==> src/rtl/alu_req_arbiter.sv <==
// Two-requester round-robin front end for a single shared ALU.
// One transaction in flight: accept, issue for one cycle, wait out the latency, return the result.
module alu_req_arbiter #(
    parameter int unsigned OP_WIDTH  = 8,
    parameter int unsigned CMD_WIDTH = 4,
    parameter int unsigned LAT       = 1,
    parameter int unsigned MUL_LAT   = 2
) (
    input  logic                    clk,
    input  logic                    RST_N,
    input  logic                    CE,
    input  logic [1:0]              REQ_VALID,
    output logic [1:0]              REQ_READY,
    input  logic [1:0]              REQ_MODE,
    input  logic [2*CMD_WIDTH-1:0]  REQ_CMD,
    input  logic [2*OP_WIDTH-1:0]   REQ_OPA,
    input  logic [2*OP_WIDTH-1:0]   REQ_OPB,
    input  logic [1:0]              REQ_CIN,
    output logic [1:0]              ALU_INP_VALID,
    output logic                    ALU_MODE,
    output logic [CMD_WIDTH-1:0]    ALU_CMD,
    output logic [OP_WIDTH-1:0]     ALU_OPA,
    output logic [OP_WIDTH-1:0]     ALU_OPB,
    output logic                    ALU_CIN,
    input  logic [OP_WIDTH:0]       ALU_RES,
    input  logic                    ALU_ERR,
    input  logic                    ALU_COUT,
    input  logic                    ALU_OFLOW,
    input  logic                    ALU_G,
    input  logic                    ALU_L,
    input  logic                    ALU_E,
    output logic                    RSP_VALID,
    input  logic                    RSP_READY,
    output logic                    RSP_ID,
    output logic [OP_WIDTH:0]       RSP_RES,
    output logic                    RSP_ERR,
    output logic                    RSP_COUT,
    output logic                    RSP_OFLOW,
    output logic                    RSP_G,
    output logic                    RSP_L,
    output logic                    RSP_E
);

    localparam int unsigned MaxLat = (MUL_LAT > LAT) ? MUL_LAT : LAT;
    localparam int unsigned CntW   = (MaxLat > 1) ? $clog2(MaxLat) : 1;

    typedef enum logic [1:0] {StIdle, StIssue, StWait, StResp} state_e;

    state_e                state_q, state_d;
    logic                  ptr_q, ptr_d;
    logic                  win_q, win_d;
    logic [CntW-1:0]       cnt_q, cnt_d;
    logic                  alu_mode_q, alu_mode_d;
    logic [CMD_WIDTH-1:0]  alu_cmd_q, alu_cmd_d;
    logic [OP_WIDTH-1:0]   alu_opa_q, alu_opa_d;
    logic [OP_WIDTH-1:0]   alu_opb_q, alu_opb_d;
    logic                  alu_cin_q, alu_cin_d;
    logic [OP_WIDTH:0]     rsp_res_q, rsp_res_d;
    logic [5:0]            rsp_flags_q, rsp_flags_d;  // {err, cout, oflow, g, l, e}

    logic                  win_sel;
    logic                  sel_mode;
    logic [CMD_WIDTH-1:0]  sel_cmd;
    logic [OP_WIDTH-1:0]   sel_opa, sel_opb;
    logic                  sel_cin;
    logic                  sel_legal;
    logic                  is_mul;

    assign win_sel  = REQ_VALID[ptr_q] ? ptr_q : ~ptr_q;
    assign sel_mode = REQ_MODE[win_sel];
    assign sel_cin  = REQ_CIN[win_sel];
    assign sel_cmd  = win_sel ? REQ_CMD[2*CMD_WIDTH-1:CMD_WIDTH] : REQ_CMD[CMD_WIDTH-1:0];
    assign sel_opa  = win_sel ? REQ_OPA[2*OP_WIDTH-1:OP_WIDTH] : REQ_OPA[OP_WIDTH-1:0];
    assign sel_opb  = win_sel ? REQ_OPB[2*OP_WIDTH-1:OP_WIDTH] : REQ_OPB[OP_WIDTH-1:0];
    assign sel_legal = sel_mode ? (sel_cmd <= CMD_WIDTH'(10)) : (sel_cmd <= CMD_WIDTH'(13));
    assign is_mul = alu_mode_q && ((alu_cmd_q == CMD_WIDTH'(9)) || (alu_cmd_q == CMD_WIDTH'(10)));

    always_comb begin
        state_d     = state_q;
        ptr_d       = ptr_q;
        win_d       = win_q;
        cnt_d       = cnt_q;
        alu_mode_d  = alu_mode_q;
        alu_cmd_d   = alu_cmd_q;
        alu_opa_d   = alu_opa_q;
        alu_opb_d   = alu_opb_q;
        alu_cin_d   = alu_cin_q;
        rsp_res_d   = rsp_res_q;
        rsp_flags_d = rsp_flags_q;
        REQ_READY   = 2'b00;
        if (CE) begin
            unique case (state_q)
                StIdle: begin
                    if (|REQ_VALID) begin
                        REQ_READY[win_sel] = 1'b1;
                        win_d = win_sel;
                        if (sel_legal) begin
                            alu_mode_d = sel_mode;
                            alu_cmd_d  = sel_cmd;
                            alu_opa_d  = sel_opa;
                            alu_opb_d  = sel_opb;
                            alu_cin_d  = sel_cin;
                            state_d    = StIssue;
                        end else begin
                            // Rejected locally: the ALU bus is left untouched.
                            rsp_res_d   = '0;
                            rsp_flags_d = 6'b100000;
                            state_d     = StResp;
                        end
                    end
                end
                StIssue: begin
                    cnt_d   = is_mul ? CntW'(MUL_LAT - 1) : CntW'(LAT - 1);
                    state_d = StWait;
                end
                StWait: begin
                    if (cnt_q == '0) begin
                        rsp_res_d   = ALU_RES;
                        rsp_flags_d = {ALU_ERR, ALU_COUT, ALU_OFLOW, ALU_G, ALU_L, ALU_E};
                        state_d     = StResp;
                    end else begin
                        cnt_d = cnt_q - 1'b1;
                    end
                end
                StResp: begin
                    if (RSP_READY) begin
                        ptr_d   = ~win_q;
                        state_d = StIdle;
                    end
                end
                default: state_d = StIdle;
            endcase
        end
    end

    always_ff @(posedge clk or negedge RST_N) begin
        if (!RST_N) begin
            state_q     <= StIdle;
            ptr_q       <= 1'b0;
            win_q       <= 1'b0;
            cnt_q       <= '0;
            alu_mode_q  <= 1'b0;
            alu_cmd_q   <= '0;
            alu_opa_q   <= '0;
            alu_opb_q   <= '0;
            alu_cin_q   <= 1'b0;
            rsp_res_q   <= '0;
            rsp_flags_q <= '0;
        end else begin
            state_q     <= state_d;
            ptr_q       <= ptr_d;
            win_q       <= win_d;
            cnt_q       <= cnt_d;
            alu_mode_q  <= alu_mode_d;
            alu_cmd_q   <= alu_cmd_d;
            alu_opa_q   <= alu_opa_d;
            alu_opb_q   <= alu_opb_d;
            alu_cin_q   <= alu_cin_d;
            rsp_res_q   <= rsp_res_d;
            rsp_flags_q <= rsp_flags_d;
        end
    end

    assign ALU_INP_VALID = (state_q == StIssue) ? 2'b11 : 2'b00;
    assign ALU_MODE      = alu_mode_q;
    assign ALU_CMD       = alu_cmd_q;
    assign ALU_OPA       = alu_opa_q;
    assign ALU_OPB       = alu_opb_q;
    assign ALU_CIN       = alu_cin_q;

    assign RSP_VALID = (state_q == StResp);
    assign RSP_ID    = win_q;
    assign RSP_RES   = rsp_res_q;
    assign {RSP_ERR, RSP_COUT, RSP_OFLOW, RSP_G, RSP_L, RSP_E} = rsp_flags_q;

endmodule
==> config.mk <==
export PLATFORM = ihp-sg13g2
export DESIGN_NAME = alu_req_arbiter
export DESIGN_NICKNAME = d
export VERILOG_FILES = /design/src/rtl/alu_req_arbiter.sv
export SDC_FILE = /design/constraint.sdc
export NUM_CORES = 1
export LEC_CHECK = 0
export ABC_AREA = 1
export BUFFER_PORTS_ARGS = -buffer_cell sg13g2_buf_4
export CORE_MARGIN = 20
export CORE_UTILIZATION = 45
export CTS_CLUSTER_DIAMETER = 200
export DETAILED_ROUTE_END_ITERATION = 8
export GPL_TIMING_DRIVEN = 1
export PLACE_DENSITY = 0.76
export SLEW_MARGIN = 40
export SYNTH_ARGS = -nofsm -noshare
export SYNTH_HDL_FRONTEND = slang
export SYNTH_SLANG_ARGS = --single-unit
export TNS_END_PERCENT = 10
==> constraint.sdc <==
create_clock -name clk -period 3.6 [get_ports clk]
set_input_delay 0.36 -clock clk [delete_from_list [all_inputs] [get_ports clk]]
set_output_delay 0.36 -clock clk [all_outputs]
set_load 0.005 [all_outputs]
==> summary.txt, run 1 <==
Route
  • Vias per cell: 5.26
  • Vias post-DR: 2071
  • DRT Pass-1 Iters: 4
  • Antenna Nets Post-Route: 0
  • Drc violations: 0
  • Wire length per cell: 23.3 µm
  • Initial DRC count: 77
  • Final wirelength: 9180 µm

Global route
  • Global routing's busiest layer: Metal2
  • Largest net degree at the start of global routing: 9
  • First-pass GRT wire length: 14300 µm
  • Vias in the first global route: 2203
  • Metal2 Use GR: 0.189
  • Initial antenna violation count: 0
  • Remaining Overflow, GRT: 0
  • GR Util Metal4: 0
  • Gr usage total: 0.0726
  • GRT Metal3 Usage: 0.112

Layout
  • Most frequent cells in the layout: 116 x buf_4, 57 x nand2_1, 43 x o21ai_1, 42 x dfrbpq_1, 24 x buf_1
  • Fillcell total: 413
  • Fin cells: 394
  • Share of cells above drive strength 1: 0.348
  • Area of the multi-input gates: 1670 µm²
  • Register area: 2060 µm²
  • Diode count: 0
  • Commonest non-fill, non-tap cell in the layout: buf_4
  • Area delta synth->final: 44.4%
  • NumNets Final: 455

Timing
  • Ratio of final minimum period to clock period: 0.479
  • Fin. max-slew vios: 0
  • Crit path time final: 1720 ps
  • Final setup TNS: 0 ps
  • Pins over their fanout limit: 0
  • Worst Skew: 4.94 ps
  • Slew @ Worst Pin: 224 ps
  • Final setup violation count: 0
  • Unrepaired setup endpoints after global routing: no
  • Max-slew headroom: 0.911
  • Fmax: 0.580 GHz
  • Final Hold Fails: 0

Logic synthesis
  • Net Count, Synth: 326
  • Flops & latches, synth: 42
  • Seq/Total Area, Yosys: 0.521
  • Post-Syn Area: 3950 µm²
  • Main combinational cell family by area after synthesis: simple AND/OR/NAND/NOR gates
  • Xor-xnor portion of the synthesized cell area: 0
  • Share of the synthesized area in the top cell type: 0.521
  • Cells after Synth: 261
  • Synth area leader: dfrbpq_1
  • Largest cells by area after synthesis: dfrbpq_1 52%, nand2_1 10%, o21ai_1 9.9%, nand2_2 4.7%, nand3_1 4.6%
  • Complex-gate fraction of the synthesized area: 0.116
  • Warnings from Yosys: 1
  • Unique cell type count in the Yosys netlist: 21
  • Multiplexer share of the synthesized area: 0.00459
  • Mean Syn Cell Area: 15.1 µm²
  • Simple-gate share of the synthesized area: 0.301

Critical path
  • Critical path data arrival time: 1820 ps
  • CP delay by family, top: simple AND/OR/NAND/NOR gates
  • Buf/Inv on CP: 4
  • CP Max Fanout: 8
  • Slowest stage delay, CP: 210 ps
  • Worst Setup End Kind: flip-flop
  • Worst setup SP type: flip-flop
  • CP Class: flip-flop to flip-flop
  • Slowest-stage cell, CP: dfrbpq_1
  • WP data required: 3700 ps
  • Crit-path cells: nand2_1, nand2_2, buf_1, nand2_1, nand2_1, nand2_1, nand2_1, nand3_1, nand2_2, buf_1, buf_1, buf_1, nand2_1, o21ai_1
  • Crit-path most repeated cell: nand2_1

Floorplan
  • Tapcell count: 0
  • Die Wd: 134 µm
  • Ports: 108
  • Die area: 17900 µm²
  • Die Y: 134 µm
  • # rows: 24
  • Initial Utilization: 0.468
  • Core area: 8450 µm²

Clocking
  • Clock buffer depth: 2
  • Clock-pin slew on the worst setup and hold paths: 50 ps
  • Worst-Skew Late Latency: 220 ps
  • CTS resizes: 0
  • H-Tree Level Count: 3
  • CTS tree: built
  • Inserted Clock Buffers: 9
  • # Post-CTS Setup Buffers: 0
  • CTS root buf: buf_4
  • Clk sinks: 42
  • Hold_buf cts: 0

Pwr
  • Lkg Pwr: 219 nW
  • Power Dens Cells: 340 nW/µm²
  • Worst vdd ir: 4.78 mV

Hold path
  • Min-Delay Path Class: flip-flop to flip-flop

Flow run
  • Max_cap viols: 0

Placement
  • Port-buffer cells: 107
  • Post-detail-place hpwl: 7860 µm
  • Post-Place Cells: 379
  • Final Wtd Congestion: 0.559

Run status
  • Status: finished, final reports clean
[cell families (layout without fill, tap and decap cells)]
group,after synthesis,in the layout
flip-flops,42,42
buffers and inverters,29,162
AO/OA/AOI/OAI,50,50
multiplexers,1,1
AND/OR/NAND/NOR,139,139
[cell usage after synthesis (all sizes together)]
cell	number
a21oi	6
dfrbpq	42
mux2	1
nor2b	15
nand3	20
o21ai	43
nand2	74
inv	16
and3	1
nor3	2
a21o	1
buf	13
nor2	7
nand4	1
nand2b	19
[through the flow]
| step | hold slack, ps | utilization | setup WS, ps | area, µm² | total power (W) |
|---|---|---|---|---|---|
| floorplan | 274 | - | 2290 | 3950 | 0.00136 |
| global placement | 280 | 0.656 | 1750 | 5540 | 0.00175 |
| detailed placement | 282 | 0.656 | 1660 | 5540 | 0.00176 |
| CTS | 295 | 0.675 | 1860 | 5700 | 0.00196 |
| global route | 306 | 0.675 | 1640 | 5700 | 0.00207 |
| finish | 294 | 0.675 | 1880 | 5700 | 0.00194 |
[power breakdown]
group          switching, W  internal, W  total, W
Clock              0.000104    0.0000968  0.000201
Combinational      0.000337     0.000374  0.000711
Sequential        0.0000947     0.000932   0.00103
Total              0.000536      0.00140   0.00194
[registers in the layout, indices dropped and copies added (netlist names)]
signal / cells
ptr_q: 1
RSP_RES: 9
rsp_flags_q: 6
RSP_ID: 1
ALU_OPA: 8
ALU_CIN: 1
ALU_CMD: 4
state_q: 2
ALU_MODE: 1
cnt_q: 1
ALU_OPB: 8
[routing by layer]
metal | routed length, µm | vias to the layer above
Metal5 | 0 | -
Metal4 | 192 | 0
Metal3 | 4050 | 33
Metal2 | 4930 | 900
Metal1 | - | 1138
[cell type report]
type | count | area share
Clock buffer | 9 | 0.0229
Clock inverter | 6 | 0.00573
Inverter | 16 | 0.0159
Multi-Input combinational cell | 190 | 0.292
Sequential cell | 42 | 0.361
Timing Repair Buffer | 131 | 0.303
[final timing paths]
| kind | slack [ps] | endpoint | cells after the start | start |
|---|---|---|---|---|
| min in group asynchronous | 340 | RSP_RES[4] | 1 | RST_N |
| max in group asynchronous | 2510 | ALU_CMD[3] | 4 | RST_N |
| worst min-delay path | 290 | RSP_RES[6] | 2 | RSP_RES[6] |
| worst max register to register | 1880 | ALU_OPA[2] | 14 | ptr_q |
| worst max-delay path | 1880 | ALU_OPA[2] | 14 | ptr_q |
| worst min register to register | 290 | RSP_RES[6] | 2 | RSP_RES[6] |
[worst register-to-register path: stages, from the launching register on]
cell and delay (ps):
dfrbpq_1 210, nand2_1 110, nand2_2 80, buf_1 160, nand2_1 70, nand2_1 60
nand2_1 50, nand2_1 40, nand3_1 130, nand2_2 90, buf_1 140, buf_1 170
buf_1 180, nand2_1 80, o21ai_1 40
No activity file was read; power rests on OpenSTA's default activity.
==> inputs of run 2 (changes only) <==
==> constraint.sdc (replaced) <==
create_clock -name clk -period 1.6 [get_ports clk]
set_input_delay 0.16 -clock clk [delete_from_list [all_inputs] [get_ports clk]]
set_output_delay 0.16 -clock clk [all_outputs]
set_load 0.005 [all_outputs]
==> run 2 against run 1 <==
Effect of this change:
- critical endpoint is now RSP_RES[1]
- count of clock-buffer cells in the layout unchanged
- final area increased by 0.54%
- largest cell class unchanged
- sequential share of layout area shrank 0.19 points
- setup slack worse by 1700 ps
- worst hold slack lost 150 ps
==> summary.txt, run 2 (synthesis results as in run 1) <==
Run status
  • Status: finished, final reports clean (unchanged)

Timing
  • Fin. max-slew vios: 0 (unchanged)
  • Slew @ Worst Pin: 243 ps (was 224 ps)
  • Final setup TNS: 0 ps (unchanged)
  • Max-slew headroom: 0.903 (was 0.911)
  • Fmax: 0.713 GHz (was 0.580 GHz)
  • Pins over their fanout limit: 0 (unchanged)
  • Ratio of final minimum period to clock period: 0.876 (was 0.479)
  • Worst Skew: 7.85 ps (was 4.94 ps)
  • Unrepaired setup endpoints after global routing: no (unchanged)
  • Crit path time final: 1400 ps (was 1720 ps)
  • Final setup violation count: 0 (unchanged)
  • Final Hold Fails: 0 (unchanged)

Layout
  • Fillcell total: 434 (was 413)
  • Diode count: 0 (unchanged)
  • Max reg flops: 9 (unchanged)
  • Commonest non-fill, non-tap cell in the layout: buf_4 (unchanged)
  • Area delta synth->final: 45.2% (was 44.4%)
  • Register area: 2060 µm² (unchanged)
  • Share of cells above drive strength 1: 0.347 (was 0.348)
  • Most frequent cells in the layout: 116 x buf_4, 57 x nand2_1, 43 x o21ai_1, 42 x dfrbpq_1, 27 x buf_1 (was 116 x buf_4, 57 x nand2_1, 43 x o21ai_1, 42 x dfrbpq_1, 24 x buf_1)
  • Area of the multi-input gates: 1670 µm² (unchanged)
  • NumNets Final: 459 (was 455)

Floorplan
  • Ports: 108 (unchanged)
  • Die area: 17900 µm² (unchanged)
  • Core area: 8450 µm² (unchanged)
  • Die Y: 134 µm (unchanged)
  • Initial Utilization: 0.468 (unchanged)
  • # rows: 24 (unchanged)
  • Tapcell count: 0 (unchanged)
  • Die Wd: 134 µm (unchanged)

Critical path
  • Crit-path cells: nand2_1, nand2_2, nand2_1, nand2_1, nand2_1, nand2_1, nand3_1, nand2_2, buf_1, nand3_1, nand2_1 (was nand2_1, nand2_2, buf_1, nand2_1, nand2_1, nand2_1, nand2_1, nand3_1, nand2_2, buf_1, buf_1, buf_1, nand2_1, o21ai_1)
  • Slowest-stage cell, CP: dfrbpq_1 (unchanged)
  • Slowest stage delay, CP: 210 ps (about the same)
  • Buf/Inv on CP: 1 (was 4)
  • CP Max Fanout: 8 (unchanged)
  • CP delay by family, top: simple AND/OR/NAND/NOR gates (unchanged)
  • WP data required: 1710 ps (was 3700 ps)
  • Worst Setup End Kind: flip-flop (unchanged)
  • Crit-path most repeated cell: nand2_1 (unchanged)
  • FF-to-FF setup slack: 200 ps (was 1880 ps)
  • Critical path data arrival time: 1510 ps (was 1820 ps)
  • Worst setup SP type: flip-flop (unchanged)
  • CP Class: flip-flop to flip-flop (unchanged)

Clocking
  • Clk sinks: 42 (unchanged)
  • Inserted Clock Buffers: 9 (unchanged)
  • Clock-pin slew on the worst setup and hold paths: 50 ps (about the same)
  • Worst-Skew Late Latency: 230 ps (was 220 ps)
  • CTS root buf: buf_4 (unchanged)
  • CTS tree: built (unchanged)
  • Hold_buf cts: 0 (unchanged)
  • CTS resizes: 0 (unchanged)
  • H-Tree Level Count: 3 (unchanged)
  • Clock buffer depth: 2 (unchanged)
  • # Post-CTS Setup Buffers: 0 (unchanged)

Flow run
  • Max_cap viols: 0 (unchanged)

Route
  • DRT Pass-1 Iters: 4 (unchanged)
  • Initial DRC count: 138 (was 77)
  • Final wirelength: 9690 µm (was 9180 µm)
  • Vias per cell: 5.33 (was 5.26)
  • Vias post-DR: 2121 (was 2071)
  • Drc violations: 0 (unchanged)
  • Antenna Nets Post-Route: 0 (unchanged)
  • Wire length per cell: 24.4 µm (was 23.3 µm)

Global route
  • Vias in the first global route: 2223 (was 2203)
  • Gr usage total: 0.0758 (was 0.0726)
  • Remaining Overflow, GRT: 0 (unchanged)
  • Initial antenna violation count: 0 (unchanged)
  • First-pass GRT wire length: 14700 µm (was 14300 µm)
  • Largest net degree at the start of global routing: 9 (unchanged)

Placement
  • Port-buffer cells: 107 (unchanged)
  • Final Wtd Congestion: 0.560 (was 0.559)
  • Post-detail-place hpwl: 8250 µm (was 7860 µm)

Pwr
  • Design Power: 0.00440 W (was 0.00194 W)
  • Worst vdd ir: 5.74 mV (was 4.78 mV)
  • Lkg Pwr: 213 nW (was 219 nW)
  • Power Dens Cells: 767 nW/µm² (was 340 nW/µm²)

Hold path
  • Min-Delay Path Class: input port to asynchronous set/reset pin (was flip-flop to flip-flop)
## run 2: metal layers
layer   vias up  routed length (µm)  GRT usage
Metal4        0                 141          0
Metal1     1147                   -          -
Metal2      949                5400      0.202
Metal3       25                4150      0.113
Metal5        -                   0          0
## run 2: final timing paths
kind | startpoint | end | cells after the start
max in group asynchronous | RST_N | ptr_q | 3
min | RST_N | RSP_RES[6] | 1
min in group clk | REQ_OPA[5] | ALU_OPA[5] | 3
max reg2reg | ptr_q | RSP_RES[1] | 11
max | ptr_q | RSP_RES[1] | 11
min reg2reg | RSP_RES[3] | RSP_RES[3] | 2
## run 2: power by group
part           internal (W)  switching, W  total [W]
sequential          0.00210      0.000214    0.00231
combinational      0.000848      0.000779    0.00163
clock              0.000218      0.000241   0.000459
total               0.00316       0.00123    0.00440
## run 2: stage by stage
step                      worst slack, ps  hold slack (ps)  utilization  area, µm²  instances
after floorplan                       452              257            -       3950        261
after global placement                246              279        0.660       5570        383
after detailed placement              189              281        0.660       5570        383
after CTS                             210              137        0.679       5740        398
after global routing                 54.8              125        0.679       5740        398
final                                 198              141        0.679       5740        398
## run 2: worst register-to-register path: cells and delay by family, from the launching register on
kind,cells,stage delay (ps)
simple gates,10,900
flops,1,210
buf+inv,1,190
## run 2: layout make-up
type	count	share of cell area
repair buffers	135	0.307
flip-flops and latches	42	0.359
clock inverters	6	0.00569
multi-input cells	190	0.290
inverters	16	0.0158
clock buffers	9	0.0228
